--- src/rtl/robs_control.sv ---
// Moore sequencer for the signed Robertson multiplier datapath.
// Outputs are registered from the next state, so they never depend on start, zr or zq.
module robs_control #(
    parameter int WIDTH = 8
) (
    input  logic        clk,
    input  logic        reset,
    input  logic        start,
    input  logic        zr,
    input  logic        zq,
    output logic [14:0] c,
    output logic        busy,
    output logic        done
);

    localparam int IW = $clog2(WIDTH);
    localparam logic [IW-1:0] LAST = IW'(WIDTH - 1);

    typedef enum logic [3:0] {
        IDLE,
        INIT,
        LOADR,
        TEST,
        ADD,
        ADDWB,
        SHLD,
        SHIFT,
        SHWB,
        CHECK,
        FINISH,
        DONE
    } state_t;

    state_t          state_q, state_d;
    logic [IW-1:0]   it_q, it_d;
    logic [14:0]     c_q;
    logic            busy_q;
    logic            done_q;

    // The sign-bit iteration subtracts Y instead of adding it.
    function automatic logic [14:0] cword(state_t s, logic [IW-1:0] it);
        logic [14:0] w;
        w = '0;
        case (s)
            INIT: w[3:0] = 4'hF;
            LOADR: begin
                w[8] = 1'b1;
                w[9] = 1'b1;
            end
            ADD: w[10] = (it != LAST);
            ADDWB: begin
                w[10]  = (it != LAST);
                w[5:4] = 2'd2;
                w[8]   = 1'b1;
            end
            SHLD:  w[12] = 1'b1;
            SHIFT: w[11] = 1'b1;
            SHWB: begin
                w[5:4] = 2'd1;
                w[6]   = 1'b1;
                w[8]   = 1'b1;
                w[9]   = 1'b1;
                w[13]  = 1'b1;
            end
            FINISH: begin
                w[14] = 1'b1;
                w[3]  = 1'b1;
                w[7]  = 1'b1;
            end
            default: w = '0;
        endcase
        return w;
    endfunction

    always_comb begin
        state_d = state_q;
        it_d    = it_q;
        unique case (state_q)
            IDLE:   if (start) state_d = INIT;
            INIT: begin
                it_d    = '0;
                state_d = LOADR;
            end
            LOADR:  state_d = TEST;
            TEST:   state_d = zr ? SHLD : ADD;
            ADD:    state_d = ADDWB;
            ADDWB:  state_d = SHLD;
            SHLD:   state_d = SHIFT;
            SHIFT:  state_d = SHWB;
            SHWB: begin
                it_d    = it_q + 1'b1;
                state_d = CHECK;
            end
            CHECK:  state_d = zq ? FINISH : TEST;
            FINISH: state_d = DONE;
            DONE:   state_d = IDLE;
            default: state_d = IDLE;
        endcase
    end

    always_ff @(posedge clk or negedge reset) begin
        if (!reset) begin
            state_q <= IDLE;
            it_q    <= '0;
            c_q     <= '0;
            busy_q  <= 1'b0;
            done_q  <= 1'b0;
        end else begin
            state_q <= state_d;
            it_q    <= it_d;
            c_q     <= cword(state_d, it_d);
            busy_q  <= (state_d != IDLE);
            done_q  <= (state_d == DONE);
        end
    end

    assign c    = c_q;
    assign busy = busy_q;
    assign done = done_q;

endmodule
--- config.mk ---
export PLATFORM = asap7
export DESIGN_NAME = robs_control
export DESIGN_NICKNAME = d
export VERILOG_FILES = /design/src/rtl/robs_control.sv
export SDC_FILE = /design/constraint.sdc
export NUM_CORES = 1
export LEC_CHECK = 0
export ABC_AREA = 1
export ABC_CLOCK_PERIOD_IN_PS = 319
export BUFFER_PORTS_ARGS = -buffer_cell BUFx2_ASAP7_75t_R
export CORE_MARGIN = 1
export CORE_UTILIZATION = 55
export CORNER = TC
export DETAILED_ROUTE_END_ITERATION = 6
export PLACE_DENSITY = 0.8
export REMOVE_ABC_BUFFERS = 1
export SYNTH_ARGS = -nofsm -noshare
export SYNTH_HDL_FRONTEND = slang
export SYNTH_SLANG_ARGS = --single-unit
--- constraint.sdc ---
# times in ps, capacitances in fF
create_clock -name clk -period 319 [get_ports clk]
set_clock_uncertainty 20 [all_clocks]
set_input_delay 31.9 -clock clk [delete_from_list [all_inputs] [get_ports clk]]
set_output_delay 31.9 -clock clk [all_outputs]
set_load 0.5 [all_outputs]
==> flow_summary.yaml, run 1 <==
outcome:
  status: "complete, no violations"
final_layout:
  syn_to_final_growth_pct: 23.4
  multiInputGateArea_um2: 5.82
  nets: 150
  nFillCells: 125
  regArea_um2: 7.20
  antenna_cells: 0
  drive_above_1_share_pct: 34.7
grt:
  grt_pass1_wl_um: 361
  grt_pass1_vias: 828
  grt_max_degree: 20
  grt_usage_pct: 5.57
  grt_remaining_overflow: 0
route:
  wirelength_um: 201
  via_per_inst: 4.67
  m2Wirelength_um: 71
  ant_nets: 0
  wl_m3_um: 95
  drt-pass1-iter-count: 2
  routedWlPerCell_um: 1.12
  drc: 0
  vias: 841
  wl_m4_um: 25
  drtIter0Drc: 6
synth:
  synth-simple-area-share_pct: 27.1
  ys_seq_area_share_pct: 48.3
  netlist_area_um2: 14.9
  netlist_instances: 103
  synth_comb_area_leader: "simple AND/OR/NAND/NOR gates"
  yosysTopAreaCell: "DFFASRHQNx1"
  syn_area_per_cell_um2: 0.145
  synth_adder_area_share_pct: 0
  synthTopCellsByArea: "DFFASRHQNx1, NAND2x1, INVx1"
  synth-seq-cells: 19
  yosys_warnings: 1
  yosysUniqueCellTypes: 24
  synth_top_area_share_pct: 48.3
  synth_xor_xnor_area_share_pct: 2.15
  synth_compound_area_share_pct: 9.78
die:
  die_w_um: 7.21
  io-pin-count: 22
  dieHeight_um: 7.21
  rows: 18
  initial_utilization_pct: 59.8
  core_um2: 24.9
  dieArea_um2: 51.9
critical_path:
  slowest_stage: "DFFASRHQNx1"
  path_buf_inv: 1
  crit_required_ps: 328
  crit_chain: "AND2x4, NAND2x2, INVx3, NAND2x1, AOI21x1, AOI21x1"
  cpPeakStageDelay_ps: 102
  path_delay_family: "flip-flops"
  cpMostUsedCell: "AOI21x1"
  r2r-end: "c[10]"
  cp-end-kind: "register"
  r2r_setup_slack_ps: 51
  rr_worst_depth: 6
  critPathKind: "reg -> reg"
  cp.arrival_ps: 276
  regToRegStartpoint: "state_q[0]"
  critPathLaunchType: "register"
  cp_max_fo: 7
cts:
  cts-root-buf: "BUFx2"
  ctsResizeCount: 0
  post_cts_hold_buffer_count: 5
  cts_buffers: 3
  cts_max_level: 1
  clk_pin_slew_ps: 33
  cts_setup_buffers: 0
  cts.sinks: 19
  clkLatencyLatePin_ps: 46
  cts_tree: "built"
  cts.path.max_buffers: 2
timing:
  rsz0062_at_grt: "false"
  setup_tns_ps: 0
  max_slew.worst_pin.slew_ps: 97.3
  hold_viol: 0
  finalSetupViolCount: 0
  relSlewSlack_pct: 69.6
  post-route-min-period_ps: 268
  slew_viol_final: 0
  fmax_ghz: 3.74
  fin_crit_sh_pct: 83.9
  whs_ps: 1.42
min_path:
  min_from: "zq"
  holdPathStages: 3
  min_to: "c[7]"
  hold_path_class: "in -> reg"
power_and_ir_drop:
  leakage_nw: 11.9
  powerDensity_nw_per_um2: 18600
  peakVddDrop_mv: 8.27
place:
  hpwlAfterDp_um: 171
  port_buffers: 21
  gp_congestion: 0.522
job:
  cap_violations: 0
stage by stage:
step	area, um2	utilization (%)	instances	power [W]	setup slack, ps
CTS	18.3	73.5	179	0.000345	51.7
global route	18.4	73.7	180	0.000357	43.9
detailed placement	17.5	70.3	170	0.000301	51.4
global placement	17.5	70.3	170	0.000299	58.0
floorplan	14.9	-	113	0.000267	65.9
finish	18.4	73.7	180	0.000343	51.4
cell families (layout without fill, tap and decap cells):
logic type                after synthesis  in the layout
other                                   1             19
DFF                                    19             19
xor gates and xnor gates                2              2
AOI/OAI and AO/OA                      13             13
buffers and inverters                  31             54
and+or+nand+nor                        37             37
power by group:
group | leakage, nW | switching [W] | internal [W]
Clock | 0.512 | 0.0000213 | 0.0000228
Sequential | 2.97 | 0.0000285 | 0.0000905
Combinational | 8.40 | 0.000104 | 0.0000754
Total | 11.9 | 0.000154 | 0.000189
flip-flops by register name, summed over array words and instances (netlist names):
signal / flops
busy: 1
it_q: 3
state_q: 4
done: 1
c: 10
layout make-up:
class | count | share of cell area (%)
Clock buffer | 4 | 2.30
Inverter | 23 | 5.95
Multi-Input combinational cell | 52 | 31.6
Sequential cell | 19 | 39.2
Tap cell | 36 | 5.71
Tie cell | 19 | 4.52
Timing Repair Buffer | 27 | 10.7
metal layers:
layer,up-vias,part of all wire [%],track usage [%]
M7,-,0,0
M6,0,0,0
M5,0,4.5,3.18
M4,8,12,2.30
M3,46,47,11.3
M2,427,35,10.7
M1,360,-,-
worst register-to-register path: cells and delay by family, from the launching register on:
kind	cells	stage delay, ps
DFF	1	102
buffers and inverters	1	14
and+or+nand+nor	3	84
AOI/OAI and AO/OA	2	30
placed cells by master, fill, tap and decap left out:
cell type,synthesis,final
NOR3x1,1,1
BUFx10,0,1
NAND2x2,4,4
AND3x1,4,4
AO21x1,3,3
AND2x4,1,1
OAI22x1,1,1
NAND2x1,11,11
XNOR2x2,1,1
INVx1,19,19
INVx3,2,2
NAND3x1,2,2
AND2x2,2,2
OR2x2,1,1
AOI21x1,5,5
BUFx2,5,30
TIEHIx1,1,19
INVx2,2,2
XOR2x2,1,1
NOR2x1,6,6
OAI21x1,4,4
DFFASRHQNx1,19,19
NOR2x2,5,5
worst max-delay path by stage:
stage | from | endpoint | slack [ps] | depth (start not counted)
after CTS | state_q[0] | c[10] | 52 | 6
after global routing | state_q[2] | c[10] | 44 | 7
after global placement | state_q[0] | c[10] | 58 | 6
final | state_q[0] | c[10] | 51 | 6
after floorplan | state_q[3] | busy | 66 | 6
after detailed placement | state_q[3] | busy | 51 | 6
cell usage after synthesis, drive strengths merged:
cell and instances:
AND2 3, AND3 4, AO21 3, AOI21 5, BUF 8, DFFASRHQN 19, INV 23, NAND2 15
NAND3 2, NOR2 11, NOR3 1, OAI21 4, OAI22 1, OR2 1, TIEHI 1, XNOR2 1
XOR2 1
(Power assumes the default switching activity.)
==> run 2, diff against run 1 <==
==> config.mk (replaced) <==
export PLATFORM = asap7
export DESIGN_NAME = robs_control
export DESIGN_NICKNAME = d
export VERILOG_FILES = /design/src/rtl/robs_control.sv
export SDC_FILE = /design/constraint.sdc
export NUM_CORES = 1
export LEC_CHECK = 0
export ABC_AREA = 0
export ABC_CLOCK_PERIOD_IN_PS = 260
export BUFFER_PORTS_ARGS = -buffer_cell BUFx2_ASAP7_75t_R
export CORE_MARGIN = 1
export CORE_UTILIZATION = 54
export CORNER = TC
export DETAILED_ROUTE_END_ITERATION = 6
export PLACE_DENSITY = 0.79
export REMOVE_ABC_BUFFERS = 1
export SYNTH_ARGS = -nofsm -noshare
export SYNTH_HDL_FRONTEND = slang
export SYNTH_SLANG_ARGS = --single-unit
==> constraint.sdc (replaced) <==
# times in ps, capacitances in fF
create_clock -name clk -period 260 [get_ports clk]
set_clock_uncertainty 20 [all_clocks]
set_input_delay 26 -clock clk [delete_from_list [all_inputs] [get_ports clk]]
set_output_delay 26 -clock clk [all_outputs]
set_load 0.5 [all_outputs]
==> flow_summary.yaml, run 2 <==
timing:
  max_slew.worst_pin.slew_ps: 80.1
  fin_crit_sh_pct: 93.2
  setup_tns_ps: 0
  relSlewSlack_pct: 75.0
  post-route-min-period_ps: 242
  slew_viol_final: 0
  finalSetupViolCount: 0
  fmax_ghz: 4.13
  rsz0062_at_grt: "false"
  whs_ps: 9.19
  hold_viol: 0
power_and_ir_drop:
  leakage_nw: 12.5
  powerDensity_nw_per_um2: 20800
  p_seq_share_pct: 32.9
  switching_share_pct: 37.5
  peakVddDrop_mv: 8.65
  pwr-share-comb_pct: 56.1
  pwr-share-clk_pct: 11.1
  p_sw_w: 0.000141
  intPower_w: 0.000235
synth:
  yosys_warnings: 1
  netlist_area_um2: 14.2
  synth-seq-cells: 19
  yosysMostFrequentCell: "INVx1"
  synthTopCellsByArea: "DFFASRHQNx1, AO21x1, INVx1"
  yosysTopAreaCell: "DFFASRHQNx1"
  async_reset_ff_share_pct: 100
  synth_common_cells: "INVx1, DFFASRHQNx1, AO21x1, AND3x1, BUFx2"
  netlist_instances: 99
  yosysUniqueCellTypes: 26
  synth_top_area_share_pct: 50.8
  synth_ff_type: "DFFASRHQNx1"
  ys_seq_area_share_pct: 50.8
  syn_area_per_cell_um2: 0.143
cts:
  cts_buffers: 3
  cts_tree: "built"
  cts-root-buf: "BUFx2"
  clk_pin_slew_ps: 33
  cts_max_level: 1
  clkLatencyLatePin_ps: 46
  ctsResizeCount: 0
  cts.path.max_buffers: 2
  cts.sinks: 19
die:
  dieHeight_um: 7.12
  die_w_um: 7.12
  initial_utilization_pct: 57.4
  io-pin-count: 22
  core_um2: 24.7
  dieArea_um2: 50.7
  rows: 18
outcome:
  status: "complete, no violations"
final_layout:
  nFillCells: 138
  regArea_um2: 7.20
  syn_to_final_growth_pct: 27.5
  nets: 153
  antenna_cells: 0
  largest_register_ffs: 10
  layout_commonest_cell: "BUFx2"
  drive_above_1_share_pct: 40.8
  multiInputGateArea_um2: 4.97
  mostFrequentLayoutCells: "BUFx2, INVx1, DFFASRHQNx1, TIEHIx1, AO21x1"
route:
  routedWlPerCell_um: 1.27
  drt-pass1-iter-count: 3
  vias: 955
  drtIter0Drc: 38
  wirelength_um: 233
  ant_nets: 0
  via_per_inst: 5.22
  drc: 0
grt:
  grt_usage_pct: 6.40
  grt_remaining_overflow: 0
  grt_pass1_vias: 956
  grt_max_degree: 20
  grt_pass1_wl_um: 404
critical_path:
  cp.arrival_ps: 268
  cp-end-kind: "register"
  critPathKind: "reg -> reg"
  cp_max_fo: 8
  critPathLaunchType: "register"
  crit_required_ps: 286
min_path:
  hold_path_class: "in -> reg"
job:
  cap_violations: 0
place:
  port_buffers: 21
  gp_congestion: 0.501
  hpwlAfterDp_um: 174
run 2: layout make-up:
| class | instances | area share, % |
|---|---|---|
| inverters | 21 | 5.17 |
| flip-flops and latches | 19 | 39.9 |
| tie cells | 19 | 4.60 |
| clock buffers | 4 | 1.61 |
| multi-input cells | 48 | 27.5 |
| well taps | 36 | 5.81 |
| repair buffers | 36 | 15.4 |
run 2: repair_timing:
action / in CTS / in global routing
endpoints found under the hold margin: 25 / 0
endpoints found under the setup margin: 0 / 1
hold buffers: 8 / 0
setup buffers: 0 / 2
run 2: per-layer routing:
metal	GRT usage [%]	vias to the layer above	routed length, um
M4	1.00	13	20
M2	12.7	508	78
M5	3.92	0	12
M3	13.5	53	122
M1	-	381	-
M7	0	-	0
M6	0	0	0
run 2: worst paths after layout:
| kind | from | end | slack [ps] | cells past startpoint |
|---|---|---|---|---|
| worst max-delay path | state_q[0] | busy | 18 | 5 |
| worst min-delay path | start | c[2] | 9 | 4 |
| worst max register to register | state_q[0] | busy | 18 | 5 |
| worst min register to register | it_q[2] | it_q[2] | 60 | 2 |
| max in group asynchronous | reset | it_q[2] | 182 | 4 |
| min in group asynchronous | reset | busy | 11 | 4 |
run 2: power by group through the flow:
stage / clock [W] / combinational (W) / sequential, W
after floorplan: 0 / 0.000127 / 0.000142
after global placement: 0 / 0.000202 / 0.000125
after detailed placement: 0 / 0.000204 / 0.000126
after CTS: 0.0000418 / 0.000207 / 0.000124
after global routing: 0.0000444 / 0.000222 / 0.000125
final: 0.0000416 / 0.000211 / 0.000124
run 2: logic make-up (layout without fill, tap and decap cells):
kind of cell	after synthesis	in the layout	synth area share, %
AOI/OAI and AO/OA	17	17	12.2
buffers and inverters	31	61	13.8
and+or+nand+nor	28	28	19.4
xor gates and xnor gates	3	3	3.40
DFF	19	19	50.8
other	1	19	0.309
run 2: stage by stage:
step	total power (W)	cell area, um2	std cells	setup slack [ps]	util, %
floorplan	0.000270	13.9	107	1.68	-
CTS	0.000372	18.0	182	3.66	72.9
global placement	0.000327	17.1	170	14.6	69.3
finish	0.000376	18.1	183	17.6	73.2
global route	0.000391	18.1	183	10.6	73.2
detailed placement	0.000330	17.1	170	10.6	69.3
run 2: worst max-delay path, stage by stage, from the launching register on:
cell and delay, ps:
DFFASRHQNx1 73, BUFx3 34, INVx2 14, AO21x1 19, AOI211x1 31, OR4x2 51
==> run 3, diff against run 2 <==
--- a/config.mk
+++ b/config.mk
@@ -9,10 +9,11 @@
 export ABC_CLOCK_PERIOD_IN_PS = 260
 export BUFFER_PORTS_ARGS = -buffer_cell BUFx2_ASAP7_75t_R
 export CORE_MARGIN = 1
-export CORE_UTILIZATION = 54
+export CORE_UTILIZATION = 56
 export CORNER = TC
+export CTS_BUF_LIST = BUFx8_ASAP7_75t_R
 export DETAILED_ROUTE_END_ITERATION = 6
-export PLACE_DENSITY = 0.79
+export PLACE_DENSITY = 0.82
 export REMOVE_ABC_BUFFERS = 1
 export SYNTH_ARGS = -nofsm -noshare
 export SYNTH_HDL_FRONTEND = slang
==> flow_summary.yaml, run 3 (synthesis gave the netlist of run 2 again) <==
power_and_ir_drop:
  power.total_w: 0.000387
  leakage_nw: 12.4
  powerDensity_nw_per_um2: 21700
  peakVddDrop_mv: 8.80
place:
  hpwlAfterDp_um: 173
  port_buffers: 21
  dpl.cell_count: 168
  gp_congestion: 0.482
cts:
  cts-root-buf: "BUFx8"
  cts.path.max_buffers: 2
  cts.sinks: 19
  cts_max_level: 1
  clk_pin_slew_ps: 14
  cts_buffers: 3
  clkLatencyLatePin_ps: 44
  cts_tree: "built"
outcome:
  status: "complete, no violations"
critical_path:
  slowest_stage: "DFFASRHQNx1"
  cp-end-kind: "register"
  crit_chain: "BUFx3, AND4x2, AND4x1, AO21x1"
  cp.arrival_ps: 258
  critPathLaunchType: "register"
  cp_max_fo: 8
  cpPeakStageDelay_ps: 86
  critPathKind: "reg -> reg"
  crit_required_ps: 268
route:
  drt-pass1-iter-count: 2
  wirelength_um: 217
  wl_m4_um: 12
  vias: 959
  routedWlPerCell_um: 1.23
  drc: 0
  drtIter0Drc: 38
  m2Wirelength_um: 78
  wl_m3_um: 116
  ant_nets: 0
  via_per_inst: 5.42
final_layout:
  layout_commonest_cell: "BUFx2"
  drive_above_1_share_pct: 37.6
  syn_to_final_growth_pct: 25.6
  antenna_cells: 0
  nets: 147
  regArea_um2: 7.20
  multiInputGateArea_um2: 4.97
  largest_register_ffs: 10
  mostFrequentLayoutCells: "BUFx2, INVx1, DFFASRHQNx1, TIEHIx1, AO21x1"
  final_cell_count_no_fill: 177
  nFillCells: 125
die:
  io-pin-count: 22
  dieHeight_um: 7.03
  die_w_um: 7.03
  initial_utilization_pct: 58.7
  dieArea_um2: 49.4
  core_um2: 24.1
  rows: 18
timing:
  hold_viol: 0
  slew_viol_final: 0
  fin_crit_sh_pct: 96.0
  rsz0062_at_grt: "false"
  fmax_ghz: 4.00
  whs_ps: 1.66
  relSlewSlack_pct: 74.4
  max_slew.worst_pin.slew_ps: 81.9
  post-route-min-period_ps: 250
  setup_tns_ps: 0
  finalSetupViolCount: 0
grt:
  grt_remaining_overflow: 0
  grt_pass1_wl_um: 389
  grt_pass1_vias: 925
  grt_max_degree: 20
  grt_usage_pct: 6.11
job:
  cap_violations: 0
min_path:
  hold_path_class: "in -> reg"
## run 3: changes by cell type in the layout (fill, tap and decap cells not counted), sizes merged
cell / before / now
INV: 21 / 22
BUF: 40 / 33
## run 3: layout make-up
cell class              instances  area share (%)
clock buffers                   3            2.95
clock inverters                 1           0.246
inverters                      21            5.24
multi-input cells              48            27.9
flip-flops and latches         19            40.5
well taps                      36            5.90
tie cells                      19            4.67
repair buffers                 30            12.6
## run 3: report_power, final
group / switching, W / leakage (nW) / internal [W]
clock: 0.0000269 / 0.742 / 0.0000400
combinational: 0.0000904 / 8.67 / 0.000100
sequential: 0.0000203 / 2.95 / 0.000109
total: 0.000138 / 12.4 / 0.000249
## run 3: timing repair
action	4_1_cts	5_1_grt
endpoints found under the hold margin	21	0
gates resized for setup	0	0
setup buffers	0	0
hold buffers	5	0
## run 3: path summary, 6_finish.rpt
kind	to	slack, ps	start	depth (start not counted)
max in group asynchronous	c[2]	196	reset	3
min in group asynchronous	state_q[2]	2	reset	3
worst max register to register	it_q[2]	10	state_q[1]	4
worst max-delay path	it_q[2]	10	state_q[1]	4
worst min-delay path	c[7]	2	zq	3
worst min register to register	it_q[1]	61	it_q[1]	2
## run 3: per-stage QoR
step                utilization, %  setup WS [ps]  instance area [um2]
floorplan                        -           1.68                 13.9
global route                  73.7           5.92                 17.8
finish                        73.7           10.3                 17.8
CTS                           73.7           11.5                 17.8
detailed placement            69.9           11.9                 16.9
global placement              69.9           16.2                 16.9
## run 3: layer usage
metal  share of wire, %  GRT usage [%]
M2                   36           12.4
M3                   53           13.3
M4                  5.5          0.590
M5                  4.1           3.53
M6                    0              0
M7                    0              0
## run 3: critical path, delay by kind of cell, from the launching register on
kind | cells | cell delay [ps]
AOI/OAI and AO/OA | 1 | 16
buffers and inverters | 1 | 32
and+or+nand+nor | 2 | 79
DFF | 1 | 86
